The PDK used here is ASAP7 with modified .lib files: the timing, capacitance and power values were changed, while the .lef, .gds and wire RC files are unchanged. All results below are for the modified .lib, and differ from what the original PDK gives.

--- src/rtl/scoreboard_hazard_unit.sv ---
// scoreboard_hazard_unit
//   Register scoreboard for decode hazard detection with out-of-order
//   completion. Fixed-latency results are tracked by per-register
//   countdowns plus a writeback-slot reservation vector; variable-latency
//   results (loads) are tracked by busy bits and an outstanding count.
//
// Ports
//   clk_i, rst_i            clock, synchronous active-high reset
//   dec_valid_i             decode holds a valid instruction
//   rs1/rs2_needed_i, rs1/rs2_i   source operands
//   rd_wr_en_i, rd_i        destination write
//   is_var_lat_i, lat_i     variable-latency flag / fixed latency
//   is_barrier_i            issue only with an empty scoreboard
//   freeze_i                backend stall, freezes fixed pipeline
//   wb_valid_i, wb_reg_i    variable-latency writeback
//   stall_decode_o, stall_fetch_o, bubble_o   stall (all identical)
//   issue_o                 instruction leaves decode this cycle
//   hazard_cause_o          0 none,1 freeze,2 RAW,3 WAW,4 WB,5 full,6 barrier
//   outstanding_o           in-flight variable-latency writers
//   err_o                   sticky writeback-to-idle-register error
module scoreboard_hazard_unit #(
  parameter int unsigned REGISTER_WIDTH  = 5,
  parameter int unsigned MAX_LATENCY     = 8,
  parameter int unsigned LAT_WIDTH       = $clog2(MAX_LATENCY + 1),
  parameter int unsigned MAX_OUTSTANDING = 4,
  parameter bit          BYPASS_LAST     = 1'b1
) (
  input  logic                                   clk_i,
  input  logic                                   rst_i,
  input  logic                                   dec_valid_i,
  input  logic                                   rs1_needed_i,
  input  logic                                   rs2_needed_i,
  input  logic [REGISTER_WIDTH-1:0]              rs1_i,
  input  logic [REGISTER_WIDTH-1:0]              rs2_i,
  input  logic                                   rd_wr_en_i,
  input  logic [REGISTER_WIDTH-1:0]              rd_i,
  input  logic                                   is_var_lat_i,
  input  logic [LAT_WIDTH-1:0]                   lat_i,
  input  logic                                   is_barrier_i,
  input  logic                                   freeze_i,
  input  logic                                   wb_valid_i,
  input  logic [REGISTER_WIDTH-1:0]              wb_reg_i,
  output logic                                   stall_decode_o,
  output logic                                   stall_fetch_o,
  output logic                                   bubble_o,
  output logic                                   issue_o,
  output logic [2:0]                             hazard_cause_o,
  output logic [$clog2(MAX_OUTSTANDING+1)-1:0]   outstanding_o,
  output logic                                   err_o
);

  localparam int unsigned NUM_REGS = 2 ** REGISTER_WIDTH;
  localparam int unsigned OUT_W    = $clog2(MAX_OUTSTANDING + 1);
  localparam logic [MAX_LATENCY:0] RES_ONE = {{MAX_LATENCY{1'b0}}, 1'b1};

  typedef enum logic [2:0] {
    CAUSE_NONE    = 3'd0,
    CAUSE_FREEZE  = 3'd1,
    CAUSE_RAW     = 3'd2,
    CAUSE_WAW     = 3'd3,
    CAUSE_WB      = 3'd4,
    CAUSE_FULL    = 3'd5,
    CAUSE_BARRIER = 3'd6
  } cause_e;

  logic [LAT_WIDTH-1:0] cnt_q [NUM_REGS];
  logic [LAT_WIDTH-1:0] cnt_d [NUM_REGS];
  logic [NUM_REGS-1:0]  vbusy_q, vbusy_d;
  logic [MAX_LATENCY:0] res_q, res_d;
  logic [OUT_W-1:0]     outs_q, outs_d;
  logic                 err_q, err_d;

  logic   raw1, raw2, waw, wb_conf, full, barrier, any_busy;
  logic   writer, fix_wr, var_wr, stall, issue;
  logic   wb_hit, var_inc, var_dec;
  cause_e cause;

  // Hazard detection, all from current state
  always_comb begin
    raw1 = rs1_needed_i && (rs1_i != '0) &&
           (vbusy_q[rs1_i] || (cnt_q[rs1_i] > LAT_WIDTH'(1)) ||
            ((cnt_q[rs1_i] == LAT_WIDTH'(1)) && (BYPASS_LAST == 1'b0)));
    raw2 = rs2_needed_i && (rs2_i != '0) &&
           (vbusy_q[rs2_i] || (cnt_q[rs2_i] > LAT_WIDTH'(1)) ||
            ((cnt_q[rs2_i] == LAT_WIDTH'(1)) && (BYPASS_LAST == 1'b0)));

    // A write to r0 is architecturally a no-op: it neither hazards nor reserves
    writer = rd_wr_en_i && (rd_i != '0);
    fix_wr = writer && !is_var_lat_i;
    var_wr = writer && is_var_lat_i;

    waw = writer && (vbusy_q[rd_i] || (cnt_q[rd_i] != '0));
    // Shifting out of range yields zero, so oversize latencies never match
    wb_conf = fix_wr && ((res_q & (RES_ONE << lat_i)) != '0);
    full = var_wr && (outs_q == OUT_W'(MAX_OUTSTANDING));

    any_busy = (vbusy_q != '0) || (res_q != '0);
    for (int unsigned r = 0; r < NUM_REGS; r++) begin
      if (cnt_q[r] != '0) any_busy = 1'b1;
    end
    barrier = is_barrier_i && any_busy;

    cause = CAUSE_NONE;
    if (freeze_i)          cause = CAUSE_FREEZE;
    else if (dec_valid_i) begin
      if (raw1 || raw2)    cause = CAUSE_RAW;
      else if (waw)        cause = CAUSE_WAW;
      else if (wb_conf)    cause = CAUSE_WB;
      else if (full)       cause = CAUSE_FULL;
      else if (barrier)    cause = CAUSE_BARRIER;
    end

    stall = (cause != CAUSE_NONE);
    issue = dec_valid_i && !stall;
  end

  // Scoreboard next state
  always_comb begin
    for (int unsigned r = 0; r < NUM_REGS; r++) begin
      cnt_d[r] = cnt_q[r];
      if (!freeze_i && (cnt_q[r] != '0)) cnt_d[r] = cnt_q[r] - LAT_WIDTH'(1);
    end
    res_d   = freeze_i ? res_q : (res_q >> 1);
    vbusy_d = vbusy_q;
    err_d   = err_q;

    wb_hit  = wb_valid_i && vbusy_q[wb_reg_i];
    var_dec = wb_hit;
    var_inc = issue && var_wr;
    if (wb_hit)                   vbusy_d[wb_reg_i] = 1'b0;
    else if (wb_valid_i)          err_d = 1'b1;

    if (issue && fix_wr) begin
      cnt_d[rd_i] = lat_i;
      // Reservation lands one below the latency because the vector shifts this edge
      if (lat_i != '0) res_d = res_d | (RES_ONE << (lat_i - LAT_WIDTH'(1)));
    end
    // Set after clear so a same-register issue wins over the writeback
    if (var_inc) vbusy_d[rd_i] = 1'b1;

    outs_d = outs_q;
    if (var_inc && !var_dec)      outs_d = outs_q + OUT_W'(1);
    else if (var_dec && !var_inc) outs_d = outs_q - OUT_W'(1);
  end

  always_ff @(posedge clk_i) begin
    if (rst_i) begin
      for (int unsigned r = 0; r < NUM_REGS; r++) cnt_q[r] <= '0;
      vbusy_q <= '0;
      res_q   <= '0;
      outs_q  <= '0;
      err_q   <= 1'b0;
    end else begin
      for (int unsigned r = 0; r < NUM_REGS; r++) cnt_q[r] <= cnt_d[r];
      vbusy_q <= vbusy_d;
      res_q   <= res_d;
      outs_q  <= outs_d;
      err_q   <= err_d;
    end
  end

  assign stall_decode_o = stall;
  assign stall_fetch_o  = stall;
  assign bubble_o       = stall;
  assign issue_o        = issue;
  assign hazard_cause_o = cause;
  assign outstanding_o  = outs_q;
  assign err_o          = err_q;

endmodule

--- config.mk ---
export PLATFORM = asap7
export DESIGN_NAME = scoreboard_hazard_unit
export DESIGN_NICKNAME = d
export VERILOG_FILES = /design/src/rtl/scoreboard_hazard_unit.sv
export SDC_FILE = /design/constraint.sdc
export NUM_CORES = 1
export LEC_CHECK = 0
export ABC_AREA = 1
export BC_NLDM_LIB_FILES = /design/modified/asap7sc7p5t_AO_RVT_FF_nldm_211120.lib /design/modified/asap7sc7p5t_INVBUF_RVT_FF_nldm_220122.lib /design/modified/asap7sc7p5t_OA_RVT_FF_nldm_211120.lib /design/modified/asap7sc7p5t_SIMPLE_RVT_FF_nldm_211120.lib /design/modified/asap7sc7p5t_SEQ_RVT_FF_nldm_220123.lib
export BUFFER_PORTS_ARGS = -buffer_cell BUFx2_ASAP7_75t_R
export CAP_MARGIN = 10
export CORE_MARGIN = 0.5
export CORE_UTILIZATION = 30
export CORNER = BC
export DETAILED_ROUTE_END_ITERATION = 8
export PLACE_DENSITY = 0.49
export SYNTH_ARGS = -nofsm -noshare
export SYNTH_HDL_FRONTEND = slang
export SYNTH_SLANG_ARGS = --single-unit
--- constraint.sdc ---
# times in ps, capacitances in fF
create_clock -name clk_i -period 636 [get_ports clk_i]
set_clock_uncertainty 15 [all_clocks]
set_input_delay 127.2 -clock clk_i [delete_from_list [all_inputs] [get_ports clk_i]]
set_output_delay 127.2 -clock clk_i [all_outputs]
set_load 1 [all_outputs]
--- asap7_excerpts/config.mk ---
# From asap7/config.mk (excerpt)
# A value set with ?= is a default, which the design's own settings replace.
export DONT_USE_CELLS          = *x1p*_ASAP7* *xp*_ASAP7*
export DONT_USE_CELLS          += SDF* ICG*
export IO_PLACER_H             ?= M4
export IO_PLACER_V             ?= M5
export PLACE_DENSITY ?= 0.60
export MIN_ROUTING_LAYER       ?= M2
export MIN_CLK_ROUTING_LAYER   ?= M4
export MAX_ROUTING_LAYER       ?= M7
--- asap7_excerpts/tech.lef ---
# From asap7/lef/asap7_tech_1x_201209.lef (excerpt)
LAYER M2
  TYPE ROUTING ;
  DIRECTION HORIZONTAL ;
  WIDTH 0.018 ;
  PITCH 0.045 0.036 ;
END M2
LAYER M3
  TYPE ROUTING ;
  DIRECTION VERTICAL ;
  PITCH 0.036 ;
  WIDTH 0.018 ;
END M3
LAYER M4
  TYPE ROUTING ;
  DIRECTION HORIZONTAL ;
  PITCH 0.048 ;
  WIDTH 0.024 ;
END M4
LAYER M5
  TYPE ROUTING ;
  DIRECTION VERTICAL ;
  PITCH 0.048 ;
  WIDTH 0.024 ;
END M5
LAYER M6
  TYPE ROUTING ;
  DIRECTION HORIZONTAL ;
  PITCH 0.064 ;
  WIDTH 0.032 ;
END M6
LAYER M7
  TYPE ROUTING ;
  DIRECTION VERTICAL ;
  PITCH 0.064 ;
  WIDTH 0.032 ;
  TYPE ROUTING ;
  DIRECTION VERTICAL ;
END M7
# From asap7/lef/asap7sc7p5t_28_R_1x_220121a.lef (excerpt)
SITE asap7sc7p5t
  CLASS CORE ;
  SIZE 0.054 BY 0.270 ;
END asap7sc7p5t
--- asap7_excerpts/setRC.tcl ---
# From asap7/setRC.tcl (excerpt)
# kohm/um and fF/um, for estimates until the routed wires are extracted.
set_layer_rc -layer M2 -resistance 4.62311E-02 -capacitance 1.84542E-01
set_layer_rc -layer M3 -resistance 3.63251E-02 -capacitance 1.53955E-01
set_layer_rc -layer M4 -resistance 2.03083E-02 -capacitance 1.89434E-01
set_layer_rc -layer M5 -resistance 1.93005E-02 -capacitance 1.71593E-01
set_layer_rc -layer M6 -resistance 1.18619E-02 -capacitance 1.76146E-01
set_layer_rc -layer M7 -resistance 1.25311E-02 -capacitance 1.47030E-01
set_wire_rc -signal -resistance 3.23151E-02 -capacitance 1.73323E-01
set_wire_rc -clock -resistance 5.13971E-02 -capacitance 1.44549E-01
--- asap7_excerpts/modified/cells.lib ---
/* modified .lib: these are not the original PDK's values */
/* An excerpt, not the whole library; the values are the modified ones that the flow read. Cells:
   for some kinds of gate, the type with the most instances after synthesis of run 1. Some cells of
   the worst setup path after layout of run 1 are included. Delay tables are given for some arcs of
   that path, cut to the rows and columns near its slews and loads. Where several tables fit an
   arc's edges, the slowest sets its delay; tables that set no delay on this path are left out.
   Further tables are examples, with their first few index points only. Units and nominal
   conditions, the same in each file, are given once. Everything else is left out. */
/* /design/modified/asap7sc7p5t_AO_RVT_FF_nldm_211120.lib (modified) */
library (asap7sc7p5t_AO_RVT_FF_nldm_211120) {
  delay_model : table_lookup;
  capacitive_load_unit (1,ff);
  leakage_power_unit : "1pW";
  time_unit : "1ps";
  voltage_unit : "1V";
  nom_voltage : 0.77;
  lu_table_template (delay_template_7x7_x1) {
    variable_1 : input_net_transition;
    variable_2 : total_output_net_capacitance;
  }
  power_lut_template (power_template_7x7_x1) {
    variable_1 : input_transition_time;
    variable_2 : total_output_net_capacitance;
  }
  cell (AOI21x1_ASAP7_75t_R) {
    area : 0.11664;
    leakage_power () {
      value : 75.945;
    }
    pin (Y) {
      direction : output;
      function : "(!A1 * !B) + (!A2 * !B)";
      timing () {
        related_pin : "B";
        timing_sense : negative_unate;
        timing_type : combinational;
        when : "(A1 * !A2)";
        cell_rise (delay_template_7x7_x1) {
          index_1 ("10, 20");
          index_2 ("2.88, 5.76, 11.52");
          values ( \
            "9.70127, 14.5696, 24.2194", \
            "11.802, 16.6923, 26.284" \
          );
        }
      }
      internal_power () {
        related_pin : "B";
        when : "(!A1 * !A2)";
        rise_power (power_template_7x7_x1) {
          index_1 ("5, 10");
          index_2 ("0.36, 0.72");
          values ( \
            "0.328048, 0.332878", \
            "0.322527, 0.325207" \
          );
        }
      }
    }
    pin (A1) {
      direction : input;
      capacitance : 1.06622;
    }
    pin (A2) {
      direction : input;
      capacitance : 0.937202;
    }
    pin (B) {
      direction : input;
      capacitance : 1.06779;
    }
  }
}
/* /design/modified/asap7sc7p5t_INVBUF_RVT_FF_nldm_220122.lib (modified) */
library (asap7sc7p5t_INVBUF_RVT_FF_nldm_211120) {
  lu_table_template (delay_template_7x7_x1) {
    variable_1 : input_net_transition;
    variable_2 : total_output_net_capacitance;
  }
  cell (BUFx2_ASAP7_75t_R) {
    area : 0.0729;
    leakage_power () {
      value : 76.5412;
    }
    pin (Y) {
      direction : output;
      function : "A";
      timing () {
        related_pin : "A";
        timing_sense : positive_unate;
        timing_type : combinational;
        cell_rise (delay_template_7x7_x1) {
          index_1 ("5, 10, 20");
          index_2 ("1.44, 2.88, 5.76, 11.52, 23.04, 46.08");
          values ( \
            "7.82813, 9.23894, 11.7406, 16.4742, 25.7797, 44.3191", \
            "8.76875, 10.176, 12.6792, 17.4119, 26.7148, 45.2519", \
            "10.4357, 11.8341, 14.331, 19.063, 28.3726, 46.9074" \
          );
        }
      }
    }
    pin (A) {
      direction : input;
      capacitance : 0.54819;
    }
  }
  cell (INVx1_ASAP7_75t_R) {
    area : 0.04374;
    leakage_power () {
      value : 34.5732;
    }
    pin (Y) {
      direction : output;
      function : "!A";
      timing () {
        related_pin : "A";
        timing_sense : negative_unate;
        timing_type : combinational;
        cell_fall (delay_template_7x7_x1) {
          index_1 ("5, 10, 20");
          index_2 ("0.72, 1.44, 2.88, 5.76");
          values ( \
            "2.86307, 3.89106, 5.9349, 10.0035", \
            "3.60536, 4.84139, 6.93552, 10.9645", \
            "4.53925, 6.19772, 8.75893, 12.962" \
          );
        }
      }
    }
    pin (A) {
      direction : input;
      capacitance : 0.533298;
    }
  }
}
/* /design/modified/asap7sc7p5t_OA_RVT_FF_nldm_211120.lib (modified) */
library (asap7sc7p5t_OA_RVT_FF_nldm_211120) {
  lu_table_template (delay_template_7x7_x1) {
    variable_1 : input_net_transition;
    variable_2 : total_output_net_capacitance;
  }
  cell (OA21x2_ASAP7_75t_R) {
    area : 0.10206;
    leakage_power () {
      value : 168.118;
    }
    pin (Y) {
      direction : output;
      function : "(A1 * B) + (A2 * B)";
    }
    pin (A1) {
      direction : input;
      capacitance : 0.69256;
    }
    pin (A2) {
      direction : input;
      capacitance : 0.726309;
    }
    pin (B) {
      direction : input;
      capacitance : 0.71268;
    }
  }
  cell (OAI21x1_ASAP7_75t_R) {
    area : 0.11664;
    pin (Y) {
      direction : output;
      function : "(!A1 * !A2) + (!B)";
      timing () {
        related_pin : "A1";
        timing_sense : negative_unate;
        timing_type : combinational;
        cell_rise (delay_template_7x7_x1) {
          index_1 ("5, 10, 20");
          index_2 ("0.72, 1.44, 2.88");
          values ( \
            "5.56559, 6.96423, 9.67031", \
            "6.66455, 8.04124, 10.7556", \
            "8.49859, 10.2014, 13.109" \
          );
        }
      }
    }
    pin (A1) {
      direction : input;
      capacitance : 1.38792;
    }
    pin (A2) {
      direction : input;
      capacitance : 1.20839;
    }
    pin (B) {
      direction : input;
      capacitance : 1.54436;
    }
  }
}
/* /design/modified/asap7sc7p5t_SIMPLE_RVT_FF_nldm_211120.lib (modified) */
library (asap7sc7p5t_SIMPLE_RVT_FF_nldm_250407) {
  lu_table_template (delay_template_7x7) {
    variable_1 : input_net_transition;
    variable_2 : total_output_net_capacitance;
  }
  power_lut_template (power_template_7x7) {
    variable_1 : input_transition_time;
    variable_2 : total_output_net_capacitance;
  }
  cell (AND3x1_ASAP7_75t_R) {
    area : 0.08748;
    cell_leakage_power : 105.751;
    leakage_power () {
      value : 105.751;
    }
    pin (Y) {
      direction : output;
      function : "(A * B * C)";
      timing () {
        related_pin : "A";
        timing_sense : positive_unate;
        timing_type : combinational;
        cell_rise (delay_template_7x7) {
          index_1 ("5, 10, 20");
          index_2 ("0.72, 1.44");
          values ( \
            "14.7516, 17.1492", \
            "15.9277, 18.3119", \
            "18.2589, 20.6556" \
          );
        }
      }
    }
    pin (A) {
      direction : input;
      capacitance : 0.725187;
    }
    pin (B) {
      direction : input;
      capacitance : 0.679816;
    }
    pin (C) {
      direction : input;
      capacitance : 0.716413;
    }
  }
  cell (NAND2x1_ASAP7_75t_R) {
    area : 0.08748;
    cell_leakage_power : 59.8787;
    leakage_power () {
      value : 59.8787;
    }
    pin (Y) {
      direction : output;
      function : "(!A) + (!B)";
      internal_power () {
        related_pin : "B";
        rise_power (power_template_7x7) {
          index_1 ("5, 10, 20");
          index_2 ("0.72, 1.44, 2.88");
          values ( \
            "0.147625, 0.161402, 0.174008", \
            "0.134643, 0.146596, 0.160499", \
            "0.130053, 0.137204, 0.146797" \
          );
        }
      }
    }
    pin (A) {
      direction : input;
      capacitance : 1.01424;
    }
    pin (B) {
      direction : input;
      capacitance : 1.01572;
    }
  }
  cell (NAND2x2_ASAP7_75t_R) {
    area : 0.1458;
    pin (Y) {
      direction : output;
      function : "(!A) + (!B)";
      timing () {
        related_pin : "B";
        timing_sense : negative_unate;
        timing_type : combinational;
        cell_fall (delay_template_7x7) {
          index_1 ("10, 20, 40");
          index_2 ("1.44, 2.88, 5.76");
          values ( \
            "4.24565, 5.48579, 7.51988", \
            "5.13479, 6.77223, 9.36935", \
            "6.14066, 8.32844, 11.7787" \
          );
        }
      }
    }
    pin (A) {
      direction : input;
      capacitance : 1.97314;
    }
    pin (B) {
      direction : input;
      capacitance : 2.08845;
    }
  }
  cell (NOR2x1_ASAP7_75t_R) {
    area : 0.08748;
    cell_leakage_power : 41.2856;
    leakage_power () {
      value : 41.2856;
    }
    pin (Y) {
      direction : output;
      function : "(!A * !B)";
      timing () {
        related_pin : "A";
        timing_sense : negative_unate;
        timing_type : combinational;
        cell_rise (delay_template_7x7) {
          index_1 ("5, 10");
          index_2 ("0.72, 1.44");
          values ( \
            "5.21697, 6.66946", \
            "6.15405, 7.6529" \
          );
        }
      }
    }
    pin (A) {
      direction : input;
      capacitance : 0.849763;
    }
    pin (B) {
      direction : input;
      capacitance : 0.861268;
    }
  }
  cell (OR2x2_ASAP7_75t_R) {
    area : 0.08748;
    cell_leakage_power : 144.179;
    leakage_power () {
      value : 144.179;
    }
    pin (Y) {
      direction : output;
      function : "(A) + (B)";
      timing () {
        related_pin : "A";
        timing_sense : positive_unate;
        timing_type : combinational;
        cell_rise (delay_template_7x7) {
          index_1 ("5, 10, 20");
          index_2 ("1.44, 2.88, 5.76");
          values ( \
            "10.2843, 11.9801, 14.9696", \
            "11.408, 13.0994, 16.0944", \
            "13.5258, 15.2172, 18.2043" \
          );
        }
      }
    }
    pin (A) {
      direction : input;
      capacitance : 0.648754;
    }
    pin (B) {
      direction : input;
      capacitance : 0.646407;
    }
  }
  cell (XOR2x2_ASAP7_75t_R) {
    area : 0.16038;
    cell_leakage_power : 175.069;
    leakage_power () {
      value : 175.069;
    }
    pin (Y) {
      direction : output;
      function : "(A * !B) + (!A * B)";
      timing () {
        related_pin : "A";
        timing_sense : non_unate;
        timing_type : combinational;
        cell_rise (delay_template_7x7) {
          index_1 ("5, 10, 20");
          index_2 ("1.44, 2.88");
          values ( \
            "17.1338, 19.0513", \
            "18.2221, 20.1427", \
            "20.1149, 22.0372" \
          );
        }
      }
    }
    pin (A) {
      direction : input;
      capacitance : 0.975909;
    }
    pin (B) {
      direction : input;
      capacitance : 1.06011;
    }
  }
}
/* /design/modified/asap7sc7p5t_SEQ_RVT_FF_nldm_220123.lib (modified) */
library (asap7sc7p5t_SEQ_RVT_FF_nldm_220123) {
  lu_table_template (delay_template_7x7) {
    variable_1 : input_net_transition;
    variable_2 : total_output_net_capacitance;
  }
  power_lut_template (passive_power_template_7x1) {
    variable_1 : input_transition_time;
  }
  cell (DFFHQNx1_ASAP7_75t_R) {
    area : 0.2916;
    leakage_power () {
      value : 263.721;
    }
    pin (QN) {
      direction : output;
      function : "IQN";
      timing () {
        related_pin : "CLK";
        timing_sense : non_unate;
        timing_type : rising_edge;
        cell_rise (delay_template_7x7) {
          index_1 ("5, 10");
          index_2 ("0.72, 1.44");
          values ( \
            "22.9533, 25.2186", \
            "24.0229, 26.2611" \
          );
        }
      }
    }
    pin (CLK) {
      direction : input;
      capacitance : 0.396728;
      internal_power () {
        when : "(!D * !QN)";
        fall_power (passive_power_template_7x1) {
          index_1 ("5, 10");
          values ( \
            "0.58395, 0.579237" \
          );
        }
      }
    }
    pin (D) {
      direction : input;
      capacitance : 0.472226;
    }
    ff (IQN,IQNN) {
      clocked_on : "CLK";
      next_state : "!D";
    }
  }
}
Results with the modified .lib:
Word level (Yosys, flattened, before mapping)
Memory sizes are Yosys's and may differ from the RTL's.
Cells that the tools add are included.
{"block": "totals", "reg_bits": 45, "mem_count": 1, "out_inout_bits": 11, "ramBits": 128, "inputBits": 34, "wordCells": 326}
{"block": "classes", "eq_ne": 1, "n_reduce_logical": 105, "bitwise_logic": 39, "n_mux": 129, "add_sub_neg": 35, "shifts": 2, "magnitude_cmp": 10}
{"name": "cnt_q", "words": 32, "word_bits": 4, "read_ports": 35, "rd_clocked_by_memory_dff": 0, "write_ports": 32, "line_no": "66", "text": "logic [LAT_WIDTH-1:0] cnt_q [NUM_REGS];"}
{"operator": "4-bit 2-to-1 mux", "n": 65}
{"operator": "4-bit nonzero test", "n": 34}
{"operator": "4-bit by 1-bit subtractor with 4-bit output (second input constant)", "n": 33}
{"operator": "128-bit bitwise mux", "n": 1}
{"operator": "128-bit 2-to-1 mux", "n": 1}
{"operator": "32-bit 2-to-1 mux", "n": 2}
{"operator": "1-bit logical AND", "n": 52}
{"operator": "1-bit 2-to-1 mux", "n": 41}
{"operator": "32-bit AND", "n": 1}
{"operator": "32-bit NOT", "n": 1}
{"operator": "1-bit bitwise OR", "n": 32}
{"operator": "32-bit bitwise OR", "n": 1}
{"operator": "32-bit nonzero test", "n": 1}
{"operator": "3-bit 2-to-1 mux", "n": 9}
{"operator": "9-bit 2-to-1 mux", "n": 3}
{"operator": "5-bit by 6-bit less-than comparator with 1-bit output (second input constant)", "n": 4}
{"operator": "1-bit binary-select mux with 5-bit select", "n": 4}
{"operator": "4-bit demux with 5-bit select", "n": 1}
{"operator": "9-bit nonzero test", "n": 2}
{"operator": "1-bit by 4-bit << shifter with 9-bit output (first input constant)", "n": 2}
{"operator": "5-bit nonzero test", "n": 3}
{"operator": "1-bit demux with 5-bit select", "n": 2}
{"operator": "5-bit by 1-bit greater-or-equal comparator with 1-bit output (second input constant)", "n": 2}
{"operator": "9-bit AND", "n": 1}
{"operator": "14 further kinds", "n": 23}

Longest topological paths before layout
Gate-level depths: netlist of run 1.
{"block": "depth", "word_depth": 50, "depth_mapped": 24, "depth_no_buf": 23}

Worst setup path before layout of run 1
Ideal clock, no wire load.
{"block": "synth_timing", "kind": "input to output", "start": "in rs1_i[1]", "end": "out stall_decode_o", "cell_stages": 15, "required_ps": 493.8, "path_buffers": 3, "arrival_time_ps": 242.6, "setup_slack_ps": 251.2, "path_cell_list": "BUFx6f INVx4 NOR2x2 BUFx4f OA21x2 NOR3x1 NAND2x1 AOI21x1 OAI21x1 NAND2x1 NAND2x2 NOR3x2 AOI21x1 NAND2x2 BUFx2"}
{"block": "synth_between", "elab_chain_cells": 9, "word_cells_on_any_way": 13, "classes_between": "1 x order compare; 5 x mux; 6 x reduce/logical; 1 x memory"}
{"item": "from (decl)", "line_no": "33", "text": "input logic [REGISTER_WIDTH-1:0] rs1_i,"}
{"item": "memory 32 x 4 bit / 1-bit binary-select mux with 5-bit select (equally long branches)"}
{"item": "4-bit by 1-bit > comparator with 1-bit output / 1-bit 2-to-1 mux (equally long branches)", "line_no": "81", "text": "(vbusy_q[rs1_i] || (cnt_q[rs1_i] > LAT_WIDTH'(1)) ||"}
{"item": "1-bit logical OR", "line_no": "81"}
{"item": "1-bit logical AND (*)", "line_no": "80", "text": "raw1 = rs1_needed_i && (rs1_i != '0) &&"}
{"item": "1-bit logical OR (*)", "line_no": "106", "text": "if (raw1 || raw2) cause = CAUSE_RAW;"}
{"item": "3-bit 2-to-1 mux (*)", "line_no": "106"}
{"item": "3-bit 2-to-1 mux (*)", "line_no": "105", "text": "else if (dec_valid_i) begin"}
{"item": "3-bit 2-to-1 mux (*)", "line_no": "104", "text": "if (freeze_i) cause = CAUSE_FREEZE;"}
{"item": "net hazard_cause_o[2]", "line_no": "47", "text": "output logic [2:0] hazard_cause_o,"}
{"item": "3-bit nonzero test (*)", "line_no": "113", "text": "stall = (cause != CAUSE_NONE);"}
{"item": "to (decl)", "line_no": "43", "text": "output logic stall_decode_o,"}
Mark *: on every way through the listed nets, which the timed path passes. The rest lies on a longest branch. The select of a mux whose other input is x is not followed.

Final worst setup path of run 1
{"block": "layout_timing", "start": "in lat_i[3]", "end": "out issue_o"}
{"block": "layout_between", "elab_chain_cells": 12}
{"item": "from (decl)", "line_no": "38", "text": "input logic [LAT_WIDTH-1:0] lat_i,"}
{"item": "1-bit by 4-bit << shifter with 9-bit output", "line_no": "94", "text": "wb_conf = fix_wr && ((res_q & (RES_ONE << lat_i)) != '0);"}
{"item": "9-bit AND", "line_no": "94"}
{"item": "9-bit nonzero test", "line_no": "94"}
{"item": "1-bit logical AND", "line_no": "94"}
{"item": "3-bit 2-to-1 mux", "line_no": "108", "text": "else if (wb_conf) cause = CAUSE_WB;"}
{"item": "3-bit 2-to-1 mux", "line_no": "107", "text": "else if (waw) cause = CAUSE_WAW;"}
{"item": "3-bit 2-to-1 mux", "line_no": "106"}
{"item": "3-bit 2-to-1 mux", "line_no": "105"}
{"item": "3-bit 2-to-1 mux", "line_no": "104"}
{"item": "3-bit nonzero test", "line_no": "113"}
{"item": "1-bit zero test", "line_no": "114", "text": "issue = dec_valid_i && !stall;"}
{"item": "1-bit logical AND", "line_no": "114"}
{"item": "to (decl)", "line_no": "46", "text": "output logic issue_o,"}
Every way passes these cells.

Use of the excerpt's cells after synthesis of run 1
{"cell": "NAND2x1", "n": 335, "total_area_um2": 29.306}
{"cell": "INVx1", "n": 261, "total_area_um2": 11.416}
{"cell": "NOR2x1", "n": 189, "total_area_um2": 16.534}
{"cell": "AOI21x1", "n": 182, "total_area_um2": 21.228}
{"cell": "DFFHQNx1", "n": 173, "total_area_um2": 50.447}
{"cell": "OA21x2", "n": 163, "total_area_um2": 16.636}
{"cell": "OAI21x1", "n": 65, "total_area_um2": 7.582}
{"cell": "BUFx2", "n": 60, "total_area_um2": 4.374}
{"cell": "AND3x1", "n": 41, "total_area_um2": 3.587}
{"cell": "XOR2x2", "n": 24, "total_area_um2": 3.849}
{"cell": "NAND2x2", "n": 11, "total_area_um2": 1.604}
{"cell": "OR2x2", "n": 11, "total_area_um2": 0.962}
{"cell": "other types (30)", "n": 362, "total_area_um2": 43.609}
{"cell": "all cells", "n": 1877, "total_area_um2": 211.133}

Worst setup path after layout of run 1, arc by arc
With extracted wires. A load is pins plus wire; the timer also models wire resistance, so a delay can differ from the table's value at that load.
{"block": "layout_launch", "kind": "input to output", "input_arrival_ps": 127.2}
{"cell": "BUFx2", "pins": "A->Y", "edge_in_out": "rise->rise", "input_wire_delay_ps": 0.1, "in_slew_ps": 0.2, "load_fF": 25.59, "cell_delay_ps": 21.2}
{"cell": "INVx3", "pins": "A->Y", "edge_in_out": "rise->fall", "input_wire_delay_ps": 8.3, "in_slew_ps": 58.8, "load_fF": 32.01, "cell_delay_ps": 21.1}
{"cell": "NAND2x1", "pins": "B->Y", "edge_in_out": "fall->rise", "input_wire_delay_ps": 14.2, "in_slew_ps": 61.3, "load_fF": 3.53, "cell_delay_ps": 19.6}
{"cell": "NOR2x1", "pins": "B->Y", "edge_in_out": "rise->fall", "input_wire_delay_ps": 0.2, "in_slew_ps": 24.7, "load_fF": 1.60, "cell_delay_ps": 9.6}
{"cell": "AO22x1", "pins": "B1->Y", "edge_in_out": "fall->fall", "input_wire_delay_ps": 0.1, "in_slew_ps": 10.9, "load_fF": 1.05, "cell_delay_ps": 13.6}
{"cell": "NOR2x1", "pins": "A->Y", "edge_in_out": "fall->rise", "input_wire_delay_ps": 0.1, "in_slew_ps": 6.4, "load_fF": 1.40, "cell_delay_ps": 6.8}
{"cell": "NAND3x1", "pins": "A->Y", "edge_in_out": "rise->fall", "input_wire_delay_ps": 0.1, "in_slew_ps": 8.8, "load_fF": 1.19, "cell_delay_ps": 4.9}
{"cell": "AOI21x1", "pins": "A2->Y", "edge_in_out": "fall->rise", "input_wire_delay_ps": 0.1, "in_slew_ps": 7.0, "load_fF": 1.89, "cell_delay_ps": 7.3}
{"cell": "INVx1", "pins": "A->Y", "edge_in_out": "rise->fall", "input_wire_delay_ps": 0.1, "in_slew_ps": 11.6, "load_fF": 1.57, "cell_delay_ps": 5.2}
{"cell": "OAI21x1", "pins": "A1->Y", "edge_in_out": "fall->rise", "input_wire_delay_ps": 0.1, "in_slew_ps": 6.6, "load_fF": 2.03, "cell_delay_ps": 8.4}
{"cell": "NOR3x2", "pins": "C->Y", "edge_in_out": "rise->fall", "input_wire_delay_ps": 0.2, "in_slew_ps": 13.3, "load_fF": 1.84, "cell_delay_ps": 9.5}
{"cell": "AOI21x1", "pins": "B->Y", "edge_in_out": "fall->rise", "input_wire_delay_ps": 0.1, "in_slew_ps": 10.8, "load_fF": 3.65, "cell_delay_ps": 11.0}
{"cell": "NAND2x2", "pins": "B->Y", "edge_in_out": "rise->fall", "input_wire_delay_ps": 0.4, "in_slew_ps": 17.7, "load_fF": 4.19, "cell_delay_ps": 7.4}
{"cell": "NOR2x2", "pins": "B->Y", "edge_in_out": "fall->rise", "input_wire_delay_ps": 0.3, "in_slew_ps": 10.5, "load_fF": 4.09, "cell_delay_ps": 8.5}
{"cell": "BUFx2", "pins": "A->Y", "edge_in_out": "rise->rise", "input_wire_delay_ps": 0.3, "in_slew_ps": 12.4, "load_fF": 1.32, "cell_delay_ps": 9.0}
{"block": "layout_capture", "arrival_time_ps": 315.1, "required_ps": 493.8, "setup_slack_ps": 178.7}

Results with the modified .lib:
==> results of run 1 <==
[worst reg2reg max path: stages (launching register included)]
cell and delay, ps:
DFFHQNx1 29, NAND2x1 11, INVx1 8, NAND2x1 13, OA21x2 14, NOR2x1 9
NAND3x1 10, NAND2x1 8, INVx1 6, NOR2x1 6, AOI21x1 10, NOR2x1 6
INVx1 4, AOI21x1 8, NAND2x2 10, NOR2x2 9, NAND2x2 51, NOR2x2 58
NOR2x2 11, NAND2x1 5, AOI21x1 5
[per-stage QoR]
stage,utilization,instance area (µm²)
global route,0.319,223
detailed placement,0.307,215
CTS,0.319,223
finish,0.319,223
global placement,0.307,215
floorplan,-,211
[metal layers]
| metal | part of all wire | vias to the layer above | global-route usage |
|---|---|---|---|
| M1 | - | 6017 | - |
| M2 | 0.43 | 9010 | 0.239 |
| M3 | 0.49 | 789 | 0.199 |
| M4 | 0.071 | 75 | 0.0243 |
| M5 | 0.012 | 0 | 0.0155 |
| M6 | 0 | 0 | 0 |
| M7 | 0 | - | 0 |
[area by class of cell]
cell class                      instances  area [µm²]
Clock buffer                           24        6.88
Clock inverter                          8        1.50
Fill cell                            3400         477
Inverter                              288        13.3
Multi-Input combinational cell       1334         140
Sequential cell                       173        50.4
Tap cell                              246        7.17
Timing Repair Buffer                   50        3.85
[flip-flops by register name, summed over array words and instances, names as in the netlist]
register       count
cnt_q            128
vbusy_q           32
res_q              9
outstanding_o      3
err_o              1
[power groups by stage]
stage	clock, mW	combinational, mW	sequential (mW)
global placement	0	0.567	0.452
finish	0.402	0.571	0.446
global route	0.423	0.600	0.448
CTS	0.409	0.571	0.446
floorplan	0	0.495	0.440
detailed placement	0	0.568	0.452
[worst paths after layout]
kind / startpoint / end / slack [ps] / depth (start not counted)
setup reg to reg: cnt_q[21][2] / cnt_q[5][2] / 320 / 20
setup / recovery: lat_i[3] / issue_o / 179 / 15
hold / removal: cnt_q[0][3] / cnt_q[0][3] / 12 / 1
hold reg to reg: cnt_q[0][3] / cnt_q[0][3] / 12 / 1
[cell families after synthesis]
kind of cell | count (synthesis) | synth area share
DFF | 173 | 0.239
and+or+nand+nor | 741 | 0.342
AOI/OAI and AO/OA | 561 | 0.297
buffers and inverters | 370 | 0.0983
xor gates and xnor gates | 32 | 0.0243
[layout by cell type (no fill, tap or decap), types with 13 or more instances in the layout]
cell type	netlist	routed
AO21x1	88	88
AOI22x1	13	13
AND2x2	31	31
INVx1	261	261
XOR2x2	24	24
DFFHQNx1	173	173
BUFx2	60	44
NOR3x1	22	22
NOR2x2	37	37
AO22x1	20	20
INVx2	20	21
AOI21x1	182	182
OA21x2	163	163
BUFx16f	0	19
NOR2x1	189	189
AND3x1	41	41
NAND3x1	29	29
OAI21x1	65	65
NAND2x1	335	335
AOI211x1	13	13
==> qor.csv, run 1 <==
stage,metric,value,unit
status,run status,finished clean,
clocking,Post-CTS Setup Repair Bufs,0,
synthesis,post-synthesis cell area,211,µm²
global_routing,global-route wire length before repair,8.84,mm
global_routing,largest net degree at the start of global routing,53,
sta,minimum clock period,457,ps
sta,RSZ-0062 raised after global routing,no,
flow_run,Max Cap Viol,0,
route,via/cell ratio,7.49,
clocking,total CTS buffers,17,
synthesis,top-count cell post-synth,NAND2x1,
synthesis,register area share after synthesis,0.239,
route,drt first pass iters,4,
setup_path,Crit. End Element,output pin,
layout,Post-Layout Cell Count,2123,
place,IO buf count,44,
synthesis,synth top area cells,"DFFHQNx1, NAND2x1, AOI21x1",
global_routing,GRT Util Overall,0.0984,
sta,post-route setup TNS,0,ps
pwr,sw frac,0.421,
synthesis,"area leader, netlist",DFFHQNx1,
sta,final period utilization,0.719,
layout,Area Overhead vs Synth,5.65,%
synthesis,Synth warnings,1,
clocking,Longest Clk Path Bufs,2,
clocking,clock net sink count,173,
setup_path,Worst setup SP type,input pin,
setup_path,"slowest stage delay, CP",21,ps
route,routed len/inst,2.92,µm
route,vias post-DR,15900,
synthesis,Post-Syn Instances,1877,
global_routing,remaining global-route overflow,0,
synthesis,syn_area_per_cell,0.112,µm²
synthesis,synthesized flop and latch total,173,
sta,final count of hold timing violations,0,
synthesis,Synth cell types,42,
die,die width,27.5,µm
synthesis,"Top FF cell, synth",DFFHQNx1,
pwr,combinational power share,0.402,
pwr,leak pwr,172,nW
clocking,"CTS clk-pin slew, worst paths",6,ps
place,Post-Place Cells,2091,
clocking,cts hold-fix bufs,0,
die,die height,27.5,µm
route,routed wl M3,3.02,mm
pwr,clock share of power,0.283,
die,Row Count,98,
sta,Pins Over Slew Limit,0,
setup_path,critical-path cell list,"BUFx2, INVx3, NAND2x1, NOR2x1, AO22x1, NOR2x1, NAND3x1, AOI21x1, INVx1, OAI21x1, NOR3x2, AOI21x1, NAND2x2, NOR2x2, BUFx2",
layout,layout cell share with drive strength beyond 1,0.218,
synthesis,Yosys top cell area share,0.239,
worst_hold_path,Worst Hold Class,flop to flop,
clocking,Root Buffer Master,BUFx8,
layout,antenna cells,0,
pwr,Internal,0.822,mW
place,GPL Wtd Cong,0.591,
pwr,Final Total Pwr,1.42,mW
sta,Setup-failing EPs final,0,
sta,Max-slew headroom,0.251,
route,Final ANT Viol Nets,0,
setup_path,"delay-heaviest family, CP",simple AND/OR/NAND/NOR gates,
setup_path,Buf/Inv on CP,4,
setup_path,critical path arrival,315,ps
die,Initial Util,0.302,
route,1st-iter DRT viols,195,
route,Routed M2 length,2.65,mm
clocking,CTS tree,done,
sta,Final Worst Setup Slack,179,ps
route,Routed WL,6.19,mm
die,Top Ports,45,
route,Routed M4 length,441,µm
setup_path,Critical Path Slowest Stage Cell,BUFx2,
setup_path,WP data required,494,ps
pwr,power per cell area,6360,mW/mm²
synthesis,most frequent cells after synthesis,"NAND2x1, INVx1, NOR2x1, AOI21x1, DFFHQNx1",
global_routing,via count of the first global-routing pass,14000,
setup_path,kind of critical path,input pin to output pin,
clocking,H-tree depth,4,
clocking,PostCTS Resize Cnt,0,
die,die area,758,µm²
route,residual DRC count,0,
pwr,maximum vdd drop,2.71,mV
sta,measured slew at the worst slew-check pin,240,ps
synthesis,asr flop ratio synth,0,
synthesis,"Net Count, Synth",1911,
die,core box area,700,µm²
pwr,switching power,0.597,mW
sta,Fmax achieved,2.19,GHz
pwr,sequential power share,0.314,
place,post-DP HPWL,4.47,mm
layout,Final nets,1898,
sta,WHS,11.8,ps
place,DP Worst Slack,184,ps
setup_path,worst-path fanout max,19,
clocking,worst-skew pair later-pin latency,40,ps
No activity file was read; power rests on OpenSTA's default activity.
==> run 2: changes to the inputs <==
Clock period 636 ps to 464 ps, I/O delays scaled along.
Results with the modified .lib:
==> run 2 against run 1 <==
Power is 37% higher. Largest power group unchanged. Largest cell class unchanged. Core utilization is 0.13 points higher. Critical path type unchanged. Die area is the same. First-iteration DRC count down 12%.
==> qor.csv, run 2 (synthesis gave the netlist of run 1 again) <==
stage,metric,value,unit,change
flow_run,Max Cap Viol,0,,unchanged
clocking,worst-skew pair later-pin latency,39,ps,about the same
setup_path,kind of critical path,input pin to output pin,,
die,Initial Util,0.302,,unchanged
setup_path,"slowest stage delay, CP",30,ps,+9 ps
layout,largest register by flop count,cnt_q,,
place,instance area after placement,216,µm²,+0.57%
sta,RSZ-0062 raised after global routing,no,,
layout,area occupied by multi-input gates,140,µm²,unchanged
clocking,Root Buffer Master,BUFx8,,
setup_path,Worst setup SP type,input pin,,
layout,Final Cell Area,224,µm²,+0.40%
setup_path,worst-path fanout max,13,,-6
layout,fill count,3442,,+1.2%
sta,final period utilization,0.812,,
pwr,leak pwr,173,nW,+0.65%
setup_path,Buf/Inv on CP,4,,unchanged
global_routing,via count of the first global-routing pass,13900,,-0.43%
setup_path,reg2reg setup slack,182,ps,-139 ps
clocking,"CTS clk-pin slew, worst paths",9,ps,+3 ps
clocking,cts hold-fix bufs,0,,unchanged
sta,measured slew at the worst slew-check pin,204,ps,-35.9 ps
pwr,power per cell area,8670,mW/mm²,+36%
layout,highest-count cells in the layout ignoring fill and taps,"NAND2x1, INVx1, NOR2x1",,
layout,biggest regs,"cnt_q (128), vbusy_q (32), res_q (9)",,
die,Row Count,98,,unchanged
place,GPL Wtd Cong,0.615,,+4.0%
worst_hold_path,Worst Hold Class,flop to flop,,
layout,max FFs per register,128,,unchanged
route,residual DRC count,0,,unchanged
sta,Setup-failing EPs final,0,,unchanged
clocking,clock net sink count,173,,unchanged
sta,final count of hold timing violations,0,,unchanged
status,run status,finished clean,,
global_routing,largest net degree at the start of global routing,42,,-21%
pwr,maximum vdd drop,3.32,mV,+23%
layout,layout cell share with drive strength beyond 1,0.223,,+0.00496
setup_path,critical path arrival,269,ps,-46 ps
die,die width,27.5,µm,unchanged
place,post-DP HPWL,4.66,mm,+4.1%
route,1st-iter DRT viols,171,,-12%
layout,Area Overhead vs Synth,6.07,%,
clocking,Longest Clk Path Bufs,2,,unchanged
global_routing,GRT Util Overall,0.0986,,+0.000192
global_routing,global-route wire length before repair,8.86,mm,+0.22%
route,via/cell ratio,7.40,,-1.1%
route,Routed WL,6.22,mm,+0.40%
layout,Final nets,1910,,+0.63%
layout,"most common cell after layout, fill and taps aside",NAND2x1,,
route,drt first pass iters,4,,unchanged
clocking,CTS tree,done,,
sta,minimum clock period,377,ps,
die,Top Ports,45,,unchanged
setup_path,WP data required,356,ps,-138 ps
pwr,Final Total Pwr,1.94,mW,+37%
layout,FF+latch area,50.4,µm²,unchanged
setup_path,Critical Path Slowest Stage Cell,NOR2x1,,
setup_path,Crit. End Element,output pin,,
die,core box area,700,µm²,unchanged
place,IO buf count,44,,unchanged
clocking,total CTS buffers,17,,unchanged
sta,Fmax achieved,2.65,GHz,
clocking,H-tree depth,4,,unchanged
sta,post-route setup TNS,0,ps,unchanged
setup_path,critical-path cell list,"BUFx2, NOR2x1, INVx1, OA21x2, NAND2x1, NOR3x1, AOI21x1, INVx1, OAI21x1, NOR3x2, AOI21x1, NAND2x2, NOR2x2, BUFx2",,
route,Final ANT Viol Nets,0,,unchanged
route,routed len/inst,2.91,µm,-0.16%
sta,Pins Over Slew Limit,0,,unchanged
clocking,PostCTS Resize Cnt,0,,unchanged
setup_path,"delay-heaviest family, CP",simple AND/OR/NAND/NOR gates,,
die,die area,758,µm²,unchanged
sta,Max-slew headroom,0.363,,+0.112
clocking,Post-CTS Setup Repair Bufs,0,,unchanged
global_routing,remaining global-route overflow,0,,unchanged
die,die height,27.5,µm,unchanged
layout,antenna cells,0,,unchanged
route,vias post-DR,15800,,-0.57%
[run 2: cell count changes in the layout (fill, tap and decap cells not counted)]
cell          before  now
BUFx3              4   13
BUFx6f             5    8
BUFx8              2    1
CKINVDCx6p67       1    0
INVx3              4    5
INVx6              4    5
[run 2: per-layer routing]
layer / up-vias / part of all wire / GRT usage / routed length, µm
M1: 6041 / - / - / -
M2: 9013 / 0.43 / 0.243 / 2700
M3: 673 / 0.49 / 0.199 / 3020
M4: 70 / 0.063 / 0.0198 / 390
M5: 3 / 0.016 / 0.0166 / 99
M6: 0 / 0.00064 / 0 / 4
M7: - / 0 / 0 / 0
[run 2: area by class of cell]
type,instances,area share
clock inverter,9,0.00599
multi-input combinational,1334,0.625
clock buffer,23,0.0299
timing repair buffer,62,0.0227
sequential,173,0.225
tap,246,0.0320
inverter,288,0.0592
[run 2: through the flow]
step | setup WS [ps] | std cells | hold slack [ps] | util
after floorplan | 148 | 1877 | 10.9 | -
after global placement | 93.2 | 2103 | 11.5 | 0.308
after detailed placement | 89.1 | 2103 | 11.9 | 0.308
after CTS | 88.8 | 2135 | 12.0 | 0.320
after global routing | 79.3 | 2135 | 12.8 | 0.320
final | 87.1 | 2135 | 11.8 | 0.320
[run 2: report_power, final]
part           switching (mW)  internal, mW  leakage [nW]
combinational           0.500         0.285           117
sequential             0.0754         0.538          49.8
clock                   0.245         0.297          6.72
total                   0.820          1.12           173
[run 2: final timing paths]
path | startpoint | endpoint | cells after the start
worst max register to register | cnt_q[28][2] | cnt_q[9][0] | 20
worst max-delay path | rd_i[1] | issue_o | 14
worst min register to register | cnt_q[0][3] | cnt_q[0][3] | 1
worst min-delay path | cnt_q[0][3] | cnt_q[0][3] | 1
[run 2: worst reg2reg max path, delay by kind of cell, from the launching register on]
family	cells	stage delay, ps
buf+inv	3	34
flops	1	30
simple gates	11	130
compound gates	6	65
